<file path="src/rtl/wb_arb_pkg.sv">
// Shared types and constants for the Wishbone register-bus arbiter.
package wb_arb_pkg;

  localparam int NM_MAX    = 4;
  localparam int TIMEOUT_W = 8;

  typedef enum logic [1:0] {
    IDLE,
    BUSY,
    ERR
  } state_t;

endpackage

</file>
<file path="src/rtl/wb_arbiter_rr_pick.sv">
// Combinational round-robin selector: first requester after index 'last',
// wrapping modulo NM. One-hot result, zero when nothing is requested.
module rr_pick #(
  parameter int NM = 2,
  parameter int LW = (NM > 1) ? $clog2(NM) : 1
) (
  input  logic [NM-1:0] req,
  input  logic [LW-1:0] last,
  output logic [NM-1:0] gnt
);

  always_comb begin
    int unsigned idx;
    logic        found;
    gnt   = '0;
    found = 1'b0;
    idx   = 0;
    for (int unsigned i = 1; i <= NM; i++) begin
      idx = (32'(last) + i) % NM;
      for (int unsigned k = 0; k < NM; k++) begin
        if (!found && k == idx && req[k]) begin
          gnt[k] = 1'b1;
          found  = 1'b1;
        end
      end
    end
  end

endmodule

</file>
<file path="src/rtl/wb_arbiter.sv">
// Round-robin Wishbone arbiter: one master owns the slave per bus cycle,
// with error termination of accesses the slave never acknowledges.
module wb_arbiter
  import wb_arb_pkg::*;
#(
  parameter int NM      = 2,
  parameter int AW      = 8,
  parameter int DW      = 8,
  parameter int TIMEOUT = 15
) (
  input  logic             wb_clk_i,
  input  logic             wb_rst_i,
  input  logic [NM-1:0]    m_cyc_i,
  input  logic [NM-1:0]    m_stb_i,
  input  logic [NM-1:0]    m_we_i,
  input  logic [NM*AW-1:0] m_adr_i,
  input  logic [NM*DW-1:0] m_dat_i,
  output logic [DW-1:0]    m_dat_o,
  output logic [NM-1:0]    m_ack_o,
  output logic [NM-1:0]    m_err_o,
  output logic [NM-1:0]    gnt_o,
  output logic             s_cyc_o,
  output logic             s_stb_o,
  output logic             s_we_o,
  output logic [AW-1:0]    s_adr_o,
  output logic [DW-1:0]    s_dat_o,
  input  logic [DW-1:0]    s_dat_i,
  input  logic             s_ack_i
);

  localparam int LW = (NM > 1) ? $clog2(NM) : 1;

  state_t               state, state_nxt;
  logic [NM-1:0]        gnt, gnt_nxt, req, pick;
  logic [LW-1:0]        last_gnt, last_nxt, pick_idx;
  logic [TIMEOUT_W-1:0] cnt, cnt_nxt;
  logic                 cyc_g, stb_g, we_g, timeout;
  logic [AW-1:0]        adr_g;
  logic [DW-1:0]        dat_g;

  assign req = m_cyc_i & m_stb_i;

  rr_pick #(.NM(NM)) u_pick (
    .req  (req),
    .last (last_gnt),
    .gnt  (pick)
  );

  // last_gnt doubles as the current owner index while BUSY/ERR
  always_comb begin
    cyc_g    = 1'b0;
    stb_g    = 1'b0;
    we_g     = 1'b0;
    adr_g    = '0;
    dat_g    = '0;
    pick_idx = '0;
    for (int unsigned k = 0; k < NM; k++) begin
      if (LW'(k) == last_gnt) begin
        cyc_g = m_cyc_i[k];
        stb_g = m_stb_i[k];
        we_g  = m_we_i[k];
        adr_g = m_adr_i[k*AW +: AW];
        dat_g = m_dat_i[k*DW +: DW];
      end
      if (pick[k]) pick_idx = LW'(k);
    end
  end

  assign timeout = (state == BUSY) && stb_g && !s_ack_i &&
                   (cnt == TIMEOUT_W'(TIMEOUT));

  always_ff @(posedge wb_clk_i) begin
    if (wb_rst_i) begin
      state    <= IDLE;
      gnt      <= '0;
      last_gnt <= LW'(NM - 1);
      cnt      <= '0;
    end else begin
      state    <= state_nxt;
      gnt      <= gnt_nxt;
      last_gnt <= last_nxt;
      cnt      <= cnt_nxt;
    end
  end

  always_comb begin
    state_nxt = state;
    gnt_nxt   = gnt;
    last_nxt  = last_gnt;
    cnt_nxt   = '0;
    unique case (state)
      IDLE: begin
        if (|req) begin
          gnt_nxt   = pick;
          last_nxt  = pick_idx;
          state_nxt = BUSY;
        end
      end
      BUSY: begin
        if (timeout) begin
          state_nxt = ERR;
        end else if (!cyc_g) begin
          state_nxt = IDLE;
          gnt_nxt   = '0;
        end else if (stb_g && !s_ack_i) begin
          cnt_nxt = cnt + 1'b1;
        end
      end
      ERR: begin
        if (!cyc_g) begin
          state_nxt = IDLE;
          gnt_nxt   = '0;
        end
      end
      default: state_nxt = IDLE;
    endcase
  end

  always_comb begin
    s_cyc_o = 1'b0;
    s_stb_o = 1'b0;
    s_we_o  = 1'b0;
    s_adr_o = '0;
    s_dat_o = '0;
    m_ack_o = '0;
    m_err_o = '0;
    if (state == BUSY) begin
      s_cyc_o = cyc_g;
      s_stb_o = stb_g;
      s_we_o  = we_g;
      s_adr_o = adr_g;
      s_dat_o = dat_g;
      for (int unsigned k = 0; k < NM; k++) begin
        if (LW'(k) == last_gnt) begin
          m_ack_o[k] = s_ack_i & stb_g;
          m_err_o[k] = timeout;
        end
      end
    end
  end

  assign m_dat_o = s_dat_i;
  assign gnt_o   = gnt;

endmodule
</file>
<file path="config.mk">
export PLATFORM = asap7
export DESIGN_NAME = wb_arbiter
export DESIGN_NICKNAME = d
export VERILOG_FILES = /design/src/rtl/wb_arb_pkg.sv /design/src/rtl/wb_arbiter_rr_pick.sv /design/src/rtl/wb_arbiter.sv
export SDC_FILE = /design/constraint.sdc
export NUM_CORES = 1
export LEC_CHECK = 0
export ABC_AREA = 1
export BUFFER_PORTS_ARGS = -buffer_cell BUFx2_ASAP7_75t_R
export CORE_UTILIZATION = 48
export CORNER = TC
export DETAILED_ROUTE_END_ITERATION = 10
export PLACE_DENSITY = 0.86
export SLEW_MARGIN = 0
export SYNTH_ARGS = -nofsm -noshare
export SYNTH_HDL_FRONTEND = slang
export SYNTH_HIERARCHICAL = 1
export SYNTH_MINIMUM_KEEP_SIZE = 0
export SYNTH_SLANG_ARGS = --single-unit
</file>
<file path="constraint.sdc">
# times in ps, capacitances in fF
create_clock -name wb_clk_i -period 510 [get_ports wb_clk_i]
set_input_delay 25.5 -clock wb_clk_i [delete_from_list [all_inputs] [get_ports wb_clk_i]]
set_output_delay 25.5 -clock wb_clk_i [all_outputs]
set_load 5 [all_outputs]
</file>
Yosys cells after proc, flatten, opt, wreduce, memory -nomap -nowiden

Cells that the tools add are included.

Add/subtract/negate cells: 3
$mul: 0
Divide/modulo/power cells: 0
Magnitude comparators: 0
Equal/unequal tests: 5
Shifts and indexed selects: 0
Mux-type cells: 31
Bitwise gates (word level): 5
Reductions and logical operators: 23

Operators by type and width:

| cell                                                 | count |
|---|---|
| logical NOT 32 bit                                   | 2 |
| two-way mux 8 bit                                    | 4 |
| two-way mux 1 bit                                    | 17 |
| two-way mux 2 bit                                    | 8 |
| one-hot mux 2 bit (3 select lines)                   | 2 |
| logical AND 1 bit                                    | 11 |
| adder 8 x 1 -> 8 bit (second input constant)         | 1 |
| equality test 8 x 4 -> 1 bit (second input constant) | 1 |
| OR reduction 5 bit                                   | 1 |
| logical NOT 1 bit                                    | 4 |
| inequality test 2 bit (second input constant)        | 2 |
| NOT 1 bit                                            | 3 |
| AND reduction 3 bit                                  | 1 |
| nonzero test 3 bit                                   | 1 |
| adder 1 bit (second input constant)                  | 2 |
| AND 2 bit                                            | 1 |
| equality test 2 x 1 -> 1 bit (second input constant) | 1 |
| equality test 2 bit (second input constant)          | 1 |
| logical NOT 2 bit                                    | 1 |
| AND reduction 2 bit                                  | 1 |
| OR reduction 2 bit                                   | 1 |
| AND 1 bit                                            | 1 |

Register bits: 13
Bits in latches: 0
Bits in writable memories: 0
ROM bits: 0
Input bits: 49
Output and inout bits: 33
Memories kept: 0

Logic depth before layout (Yosys ltp)

Gate-level depths: netlist (run 1).

Word-level depth: 18
Gate-level depth with buffers: 8

Hierarchy

The synthesis (run 1) kept the hierarchy.

Modules (own cells, without submodules):

| module     | times used | cells each | area an instance (um2) |
|---|---|---|---|
| wb_arbiter | 1          | 153        | 16.548 |
| rr_pick    | 1          | 5          | 0.394 |

Worst setup path after synthesis (run 1)

OpenSTA, ideal clock, no wires.

Path kind: reg2out
From: reg state[1]
To: out s_adr_o[0]
Data arrival time: 221.0 ps
Setup slack: 263.5 ps
Cell stages (with the launch flop): 7
Cells stage by stage: DFFHQNx1 > INVx1 > NOR2x1 > BUFx2 > BUFx2 > OA21x2 > OA21x2

Word-level cells in the longest chain between the ends: 2

Ends and longest elaborated chain:

| what                         | line              | source |
|---|---|---|
| start: declaration           | wb_arbiter.sv:33  | `state_t state, state_nxt;` |
| start signal: assignment     | wb_arbiter.sv:79  | `state <= state_nxt;` |
| equality test 2 x 1 -> 1 bit | wb_arbiter.sv:127 | `if (state == BUSY) begin` |
| two-way mux 8 bit            | wb_arbiter.sv:127 |  |
| end: declaration             | wb_arbiter.sv:25  | `output logic [AW-1:0] s_adr_o,` |

Every way passes these cells.

Final worst setup path (run 1)

From: reg state[1]
To: out m_err_o[0]

Word-level cells in the longest chain between the ends: 6

Ends and longest elaborated chain:

| what                            | line                                | source |
|---|---|---|
| equality test 2 x 1 -> 1 bit *  | wb_arbiter.sv:69, wb_arbiter.sv:127 |  |
| logical AND 1 bit (3 in series) | wb_arbiter.sv:69                    | `assign timeout = (state == BUSY) && stb_g && !s_ack_i &&` |
| two-way mux 1 bit               | wb_arbiter.sv:134                   | `if (LW'(k) == last_gnt) begin` |
| two-way mux 2 bit *             | wb_arbiter.sv:127                   |  |
| end: declaration                | wb_arbiter.sv:20                    | `output logic [NM-1:0] m_err_o,` |

Mark *: on every way between the ends. The rest lies on a longest branch, timed or not.

==> results of run 1 <==
==> worst max-delay path, stage by stage (launching register included) <==
cell	delay, ps
DFFHQNx1	74
INVx1	17
NOR2x1	65
OAI21x1	28
NOR2x1	17
NAND2x1	19
NOR2x1	13
BUFx2	29
==> path summary, 6_finish.rpt <==
kind / from / end / slack [ps]
worst max register to register: last_gnt$_SDFFE_PP1P_ / cnt[7]$_SDFF_PP0_ / 233
worst min register to register: gnt_o[0]$_SDFFE_PP0P_ / gnt_o[0]$_SDFFE_PP0P_ / 62
worst min-delay path: wb_rst_i / gnt_o[0]$_SDFFE_PP0P_ / 14
worst max-delay path: state[1]$_SDFFE_PP0P_ / m_err_o[0] / 178
==> where the power goes <==
group / switching [W] / internal, W / total, W
combinational: 0.0000217 / 0.0000174 / 0.0000391
clock: 0.00000959 / 0.00000796 / 0.0000176
sequential: 0.000000563 / 0.0000310 / 0.0000315
total: 0.0000318 / 0.0000564 / 0.0000882
==> cell usage after synthesis (3+ instances only) <==
cell type and count:
AOI21x1 7, INVx1 18, NOR3x1 3, NOR2x1 20, OAI21x1 6, DFFHQNx1 13
OR3x1 3, NAND2x1 18, BUFx2 14, AND2x2 9, OA21x2 36
==> sequential cells by signal, indices dropped and copies added, names as in the netlist <==
register and flops:
cnt 8, last_gnt 1, gnt_o 2, state 2
==> per-stage QoR <==
step	setup slack [ps]	total power [W]	cells
finish	178.3	0.00008820	255
global route	157.9	0.00009147	255
CTS	176.3	0.00008900	255
detailed placement	226.9	0.00007192	250
global placement	229.6	0.00007175	250
floorplan	263.5	0.00006460	158
==> final cells by class <==
class,instances,area share (%)
clock buffer,4,1.323
inverter,21,4.431
multi-input combinational,108,49.27
sequential,13,17.20
tap,42,5.556
timing repair buffer,67,22.22
==> per-layer routing <==
| layer | vias to the layer above | wire length, um | track usage [%] |
|---|---|---|---|
| M7 | - | 0 | 0 |
| M4 | 35 | 76 | 4.201 |
| M3 | 83 | 135 | 12.13 |
| M1 | 604 | - | - |
| M6 | 0 | 0 | 0.1062 |
| M5 | 2 | 26 | 2.929 |
| M2 | 682 | 128 | 15.38 |
==> timing repair <==
action / 4_1_cts / 5_1_grt
hold endpoints to repair: 2 / 0
setup buffers: 0 / 0
hold buffers: 1 / 0
setup endpoints to repair: 0 / 0
==> kinds of logic (layout without fill, tap and decap cells) <==
kind of cell | after synthesis | after routing | share of synthesized area, %
XOR/XNOR | 3 | 3 | 2.840
buffers and inverters | 37 | 92 | 13.51
AO/OA/AOI/OAI | 49 | 49 | 30.64
flip-flops | 13 | 13 | 22.38
AND/OR/NAND/NOR | 56 | 56 | 30.64
==> cells in the final DEF (no fill, tap or decap) <==
cell and n:
AND2x2 9, AND3x1 2, AOI21x1 7, BUFx2 70, BUFx3 1, DFFHQNx1 13
INVx1 18, INVx2 2, INVx3 1, NAND2x1 18, NAND3x1 1, NOR2x1 20
NOR3x1 3, OA21x2 36, OAI21x1 6, OR3x1 3, XNOR2x2 1, XOR2x2 2
==> impl_results.md, run 1 <==
- Startpoint Class: register
- Placer Congestion: 0.5440
- Critical Path End Type: primary output
- Post-route cell area: 22.05 um^2
- Crit Path Max Fanout: 20
- Post-DP HPWL: 311.3 um
- Htree depth: 1
- Slew @ Worst Pin: 134.3 ps
- Vias: 1406
- Fillers: 196
- Clock-pin slew on the worst setup and hold paths: 24 ps
- Initial Util: 50.76%
- Gate Count Post-Synth: 158
- FP Rows: 21
- Fin. max-slew vios: 0
- Ys async rst share: 0%
- Mean post-synth cell area: 0.1072 um^2
- WHS Path Cells: 3
- Final net count: 263
- Crit share post-route: 65.05%
- Seq cells post-synth: 13
- Area of the multi-input gates: 10.86 um^2
- Worst clock skew: 2.681 ps
- I/O Pins: 82
- Yosys cell types: 18
- Final setup violation count: 0
- Antenna viol nets, final: 0
- Seq. cell area: 3.791 um^2
- Slew margin rel.: 58.03%
- Maximum VDD drop: 2114 uV
- Largest net degree at the start of global routing: 26
- 1st-iter DRT viols: 10
- WS Path Type: register to primary output
- DIE HEIGHT: 7.941 um
- Tightest hold margin: 14.07 ps
- Vias in the first global route: 1301
- All-Layer GR Usage: 7.016%
- Synthesized area: 16.94 um^2
- WL final: 367 um
- Resize count post-CTS: 0
- F_max: 3014 MHz
- CTS tree: done
- Min-Delay Path Class: input port to register
- Final core occ: 66.05%
- Syn_nets: 207
- Data required, critical path: 485 ps
- Via density: 5.514
- Clock sink total: 13
- Max-Cap Viols: 0
- First-pass GRT wire length: 564 um
- Post-layout min period: 331.7 ps
- Arr. time, crit path: 306 ps
- Diode count: 0
- Routed len/inst: 1.439 um
- Worst Reg2Reg Path Length in Cells: 6
- Layout cell share with drive strength beyond 1: 57.28%
- Area Growth Syn to Fin: 30.12%
- Die width: 7.941 um
- Share of Yosys cell area claimed by the top area cell type: 22.38%
- Remaining global-route overflow: 0
- Synth warn: 33
- Register area share after synthesis: 22.38%
- Port Buffer Count: 65
- Status: finished, final reports clean
- Core Area: 33.37 um^2
- Leak: 20.11 nW
- Post-DP Area: 21.68 um^2
- CTS root buf: BUFx2
- Top post-synthesis cells by area: DFFHQNx1 22%, OA21x2 22%, NOR2x1 10%, NAND2x1 9.3%, BUFx2 6.0%
- Full die area: 63.06 um^2
- Setup tns final: 0 ps
- Synth Flop Type: DFFHQNx1
- Synth area leader: DFFHQNx1
- Num CTS Buffers: 3
- Drt first pass iters: 2
- Bufs on Longest Clock Path: 2
- RSZ-0062 raised after global routing: false
- Clock Latency Late Sink: 41 ps
- Final hold vios: 0
- DRC Markers: 0
- Power Density: 4001 nW/um^2
No activity file was read; power rests on OpenSTA's default activity.
==> inputs of run 2 (changes only) <==
Settings changed: CORE_UTILIZATION 48 to 45, PLACE_DENSITY 0.86 to 0.82.
Clock period 510 ps to 313 ps, I/O delays scaled along.
==> impl_results.md, run 2 (same netlist as run 1, synthesis figures left out) <==
- Dpl ws: 57.55 ps
- Drt first pass iters: 2
- CTS root buf: BUFx2
- Final setup violation count: 0
- Clock sink total: 13
- Via density: 5.569
- Min-Delay Path Class: input port to register
- Wl on M2: 142 um
- WS Path Type: register to primary output
- FP Rows: 22
- RSZ-0062 raised after global routing: false
- Layout cell share with drive strength beyond 1: 57.87%
- Status: finished, final reports clean
- Largest Register: cnt
- Fillers: 207
- Vias: 1448
- Setup tns final: 0 ps
- Worst r2r src: cnt[0]$_SDFF_PP0_
- Most frequent cells in the layout: 70 x BUFx2, 36 x OA21x2, 20 x NOR2x1
- Htree depth: 1
- CTS tree: done
- Antenna viol nets, final: 0
- Initial Util: 46.74%
- Internal power: 0.00009300 W
- Final hold vios: 0
- Max stage delay cell, worst path: DFFHQNx1
- Largest net degree at the start of global routing: 22
- Crit share post-route: 94.13%
- Worst Setup SP: state[1]$_SDFFE_PP0P_
- Slew @ Worst Pin: 97.15 ps
- Cell mode on critical path: OA21x2
- 1st-iter DRT viols: 11
- Worst Hold Launch: wb_rst_i
- Area of the multi-input gates: 10.86 um^2
- Critical Path End Type: primary output
- Most common cell after layout, fill and taps aside: BUFx2
- Routed len/inst: 1.385 um
- Fin. max-slew vios: 0
- Clk pwr share: 19.4%
- First-pass GRT wire length: 587 um
- Arr. time, crit path: 279 ps
- Power Density: 6471 nW/um^2
- CP Cell Sequence: INVx1 -> NOR2x1 -> BUFx3 -> OA21x2 -> OA21x2 -> BUFx2
- Hold buffer count at CTS: 1
- Num CTS Buffers: 3
- Remaining global-route overflow: 0
- Max-Cap Viols: 0
- DIE HEIGHT: 8.135 um
- DRC Markers: 0
- Combinational power share: 44.5%
- Number of flip-flops under the largest register name: 8
- Diode count: 0
- All-Layer GR Usage: 6.749%
- Vias in the first global route: 1314
- DR WL M3: 134 um
- Sw Pwr: 0.00005170 W
- Data required, critical path: 297 ps
- Maximum VDD drop: 1997 uV
- Post-CTS setup buffer count: 0
- Placer Congestion: 0.5304
- Seq. cell area: 3.791 um^2
- M4 Routed Length: 59 um
- I/O Pins: 82
- Bufs on Longest Clock Path: 2
- F_max: 3394 MHz
- Crit Path Max Fanout: 16
- Slew margin rel.: 69.64%
- Worst clock skew: 2.872 ps
- Worst path max stage delay: 75 ps
- Post-layout min period: 294.6 ps
- Leak: 20.51 nW
- Core Area: 36.25 um^2
- Startpoint Class: register
- Full die area: 66.18 um^2
- Clock Latency Late Sink: 41 ps
- Switch share: 35.73%
- Register share of total power: 36.1%
- Worst path setup slack after routing: 18.37 ps
- Clock-pin slew on the worst setup and hold paths: 23 ps
- Post-DP HPWL: 310.4 um
- Die width: 8.135 um
- Port Buffer Count: 65
- Resize count post-CTS: 0
- WL final: 360 um
- Area Growth Syn to Fin: 32.01%
- Final net count: 266
run 2: metal layers:
layer / vias up / global-route usage [%]
M7: - / 0
M6: 0 / 0.09843
M5: 2 / 2.490
M4: 36 / 4.057
M3: 103 / 11.27
M2: 697 / 15.49
M1: 610 / -
run 2: per-stage QoR:
stage / utilization [%] / instance area (um^2) / total power (W) / cells / hold slack [ps]
4_1_cts: 61.71 / 22.37 / 0.0001455 / 260 / 2.997
6_report: 61.71 / 22.37 / 0.0001447 / 260 / 3.666
5_1_grt: 61.71 / 22.37 / 0.0001498 / 260 / 1.976
3_3_place_gp: 60.70 / 22.00 / 0.0001186 / 255 / 31.41
3_5_place_dp: 60.70 / 22.00 / 0.0001188 / 255 / 31.41
2_1_floorplan: - / 16.94 / 0.0001052 / 158 / 10.36
run 2: power by group through the flow:
stage | Clock (W) | Combinational [W] | Sequential, W
after CTS | 0.0000285 | 0.0000648 | 0.0000522
after floorplan | 0 | 0.0000520 | 0.0000532
after global placement | 0 | 0.0000643 | 0.0000543
after global routing | 0.0000305 | 0.0000670 | 0.0000523
final | 0.0000281 | 0.0000644 | 0.0000522
after detailed placement | 0 | 0.0000645 | 0.0000543
run 2: final timing paths:
kind,to,slack (ps),cells after the start
max,s_dat_o[4],18,6
min,gnt_o[0]$_SDFFE_PP0P_,4,3
max reg2reg,cnt[5]$_SDFF_PP0_,57,6
min reg2reg,gnt_o[0]$_SDFFE_PP0P_,63,3
run 2: area by class of cell:
cell class,instances,area share (%)
clock buffers,4,1.304
inverters,21,4.368
multi-input cells,108,48.57
flip-flops and latches,13,16.95
well taps,44,5.737
repair buffers,70,23.08
run 2: worst max-delay path: cells and delay by family, from the launching register on:
| family | cells | cell delay, ps |
|---|---|---|
| buffers and inverters | 3 | 84 |
| AND/OR/NAND/NOR | 1 | 28 |
| AO/OA/AOI/OAI | 2 | 48 |
| flip-flops | 1 | 75 |
==> inputs of run 3 (changes only) <==
Settings changed: CORE_UTILIZATION 45 to 48, PLACE_DENSITY 0.82 to 0.86.
Clock period 313 ps to 350 ps, I/O delays scaled along.
==> impl_results.md, run 3 (same netlist as run 1, synthesis figures left out) <==
- Port Buffer Count: 65
- Via density: 5.502
- Layout cell share with drive strength beyond 1: 57.67%
- Fin. max-slew vios: 0
- Reg-to-reg setup timing slack: 91 ps
- Sw Pwr: 0.00004610 W
- Vias: 1414
- Largest net degree at the start of global routing: 22
- Diode count: 0
- 1st-iter DRT viols: 6
- Final setup violation count: 0
- R2r endpoint: cnt[5]$_SDFF_PP0_
- Drt first pass iters: 2
- Full die area: 63.06 um^2
- Most frequent cells in the layout: 70 x BUFx2, 36 x OA21x2, 20 x NOR2x1
- Largest Register: cnt
- Core Area: 33.37 um^2
- Status: finished, final reports clean
- CP endpoint: m_err_o[1]
- Final hold vios: 0
- Startpoint Class: register
- Most common cell after layout, fill and taps aside: BUFx2
- Worst Reg2Reg Path Length in Cells: 6
- Power Density: 5802 nW/um^2
- Register share of total power: 36.3%
- Die width: 7.941 um
- Arr. time, crit path: 289 ps
- Worst Setup SP: state[1]$_SDFFE_PP0P_
- Number of flip-flops under the largest register name: 8
- First-pass GRT wire length: 597 um
- Post-DP HPWL: 317.7 um
- Clock sink total: 13
- Crit Path Max Fanout: 18
- DRC Markers: 0
- Routed len/inst: 1.447 um
- Data required, critical path: 333 ps
- CTS tree: done
- CTS root buf: BUFx2
- Htree depth: 1
- Combinational power share: 44.2%
- Post-layout min period: 306.4 ps
- Internal power: 0.00008279 W
- Leak: 20.38 nW
- Tightest hold margin: 6.394 ps
- Setup tns final: 0 ps
- Post-CTS setup buffer count: 0
- All-Layer GR Usage: 7.423%
- Clock-pin slew on the worst setup and hold paths: 23 ps
- WS Path Type: register to primary output
- Post-route cell area: 22.22 um^2
- Clk pwr share: 19.5%
- Clock Latency Late Sink: 41 ps
- Vias in the first global route: 1302
- FP Rows: 21
- DIE HEIGHT: 7.941 um
- Initial Util: 50.76%
- Remaining global-route overflow: 0
- Maximum VDD drop: 3745 uV
- Post-DP Area: 21.86 um^2
- Switch share: 35.76%
- Antenna viol nets, final: 0
- WL final: 372 um
- Num CTS Buffers: 3
- Bufs on Longest Clock Path: 2
- Placer Congestion: 0.5344
- Area Growth Syn to Fin: 31.15%
- Min-Delay Path Class: input port to register
- Max-Cap Viols: 0
- F_max: 3264 MHz
- Final core occ: 66.58%
- Worst clock skew: 2.445 ps
- RSZ-0062 raised after global routing: false
- I/O Pins: 82
- Crit share post-route: 87.55%
- Slew margin rel.: 70.27%
- Slew @ Worst Pin: 95.14 ps
- Worst r2r src: last_gnt$_SDFFE_PP1P_
- Final net count: 265
- Critical Path End Type: primary output
- Fillers: 209
[run 3: cell count changes in the layout (fill, tap and decap cells not counted)]
cell	before	now
BUFx3	4	3
[run 3: final cells by class]
class	instances	area (um^2)	share of cell area, %
multi-input combinational	108	10.86	48.88
timing repair buffer	69	5.074	22.83
sequential	13	3.791	17.06
tap	42	1.225	5.512
inverter	21	0.9769	4.396
clock buffer	4	0.2916	1.312
[run 3: power groups by stage]
| stage | logic (W) | registers (W) | clock network [W] |
|---|---|---|---|
| after floorplan | 0.0000465 | 0.0000476 | 0 |
| after global placement | 0.0000570 | 0.0000486 | 0 |
| after detailed placement | 0.0000571 | 0.0000486 | 0 |
| after CTS | 0.0000574 | 0.0000468 | 0.0000257 |
| after global routing | 0.0000597 | 0.0000468 | 0.0000274 |
| final | 0.0000570 | 0.0000468 | 0.0000251 |
[run 3: per-stage QoR]
| step | power, W | worst slack, ps | cells |
|---|---|---|---|
| after global routing | 0.0001339 | 28.22 | 257 |
| final | 0.0001289 | 43.59 | 257 |
| after floorplan | 0.00009412 | 109.1 | 158 |
| after detailed placement | 0.0001057 | 90.91 | 252 |
| after CTS | 0.0001299 | 41.26 | 257 |
| after global placement | 0.0001055 | 95.89 | 252 |
[run 3: worst min path at each step]
| stage | to | cells after the start | start |
|---|---|---|---|
| floorplan | gnt_o[0]$_SDFFE_PP0P_ | 1 | wb_rst_i |
| global placement | m_dat_o[5] | 0 | s_dat_i[5] |
| detailed placement | m_dat_o[5] | 0 | s_dat_i[5] |
| CTS | gnt_o[0]$_SDFFE_PP0P_ | 3 | wb_rst_i |
| global route | gnt_o[1]$_SDFFE_PP0P_ | 3 | wb_rst_i |
| finish | gnt_o[1]$_SDFFE_PP0P_ | 3 | wb_rst_i |
[run 3: worst max-delay path, stage by stage (launching register included)]
cell and delay, ps:
DFFHQNx1 73, INVx1 20, NOR2x1 19, BUFx3 37, OAI21x1 15, NOR2x1 13
NAND2x1 23, NOR2x1 15, BUFx2 30
[run 3: what timing repair did]
item,4_1_cts,5_1_grt
resized for setup,0,0
endpoints found under the hold margin,2,0
endpoints found under the setup margin,0,0
hold buffers,1,0
[run 3: per-layer routing]
layer	wire length [um]	up-vias	part of all wire [%]	global-route usage, %
M7	0	-	0	0
M6	0	0	0	0.1062
M5	28	2	7.5	3.286
M4	78	32	21	4.132
M3	134	88	36	12.03
M2	129	684	35	17.33
M1	-	608	-	-
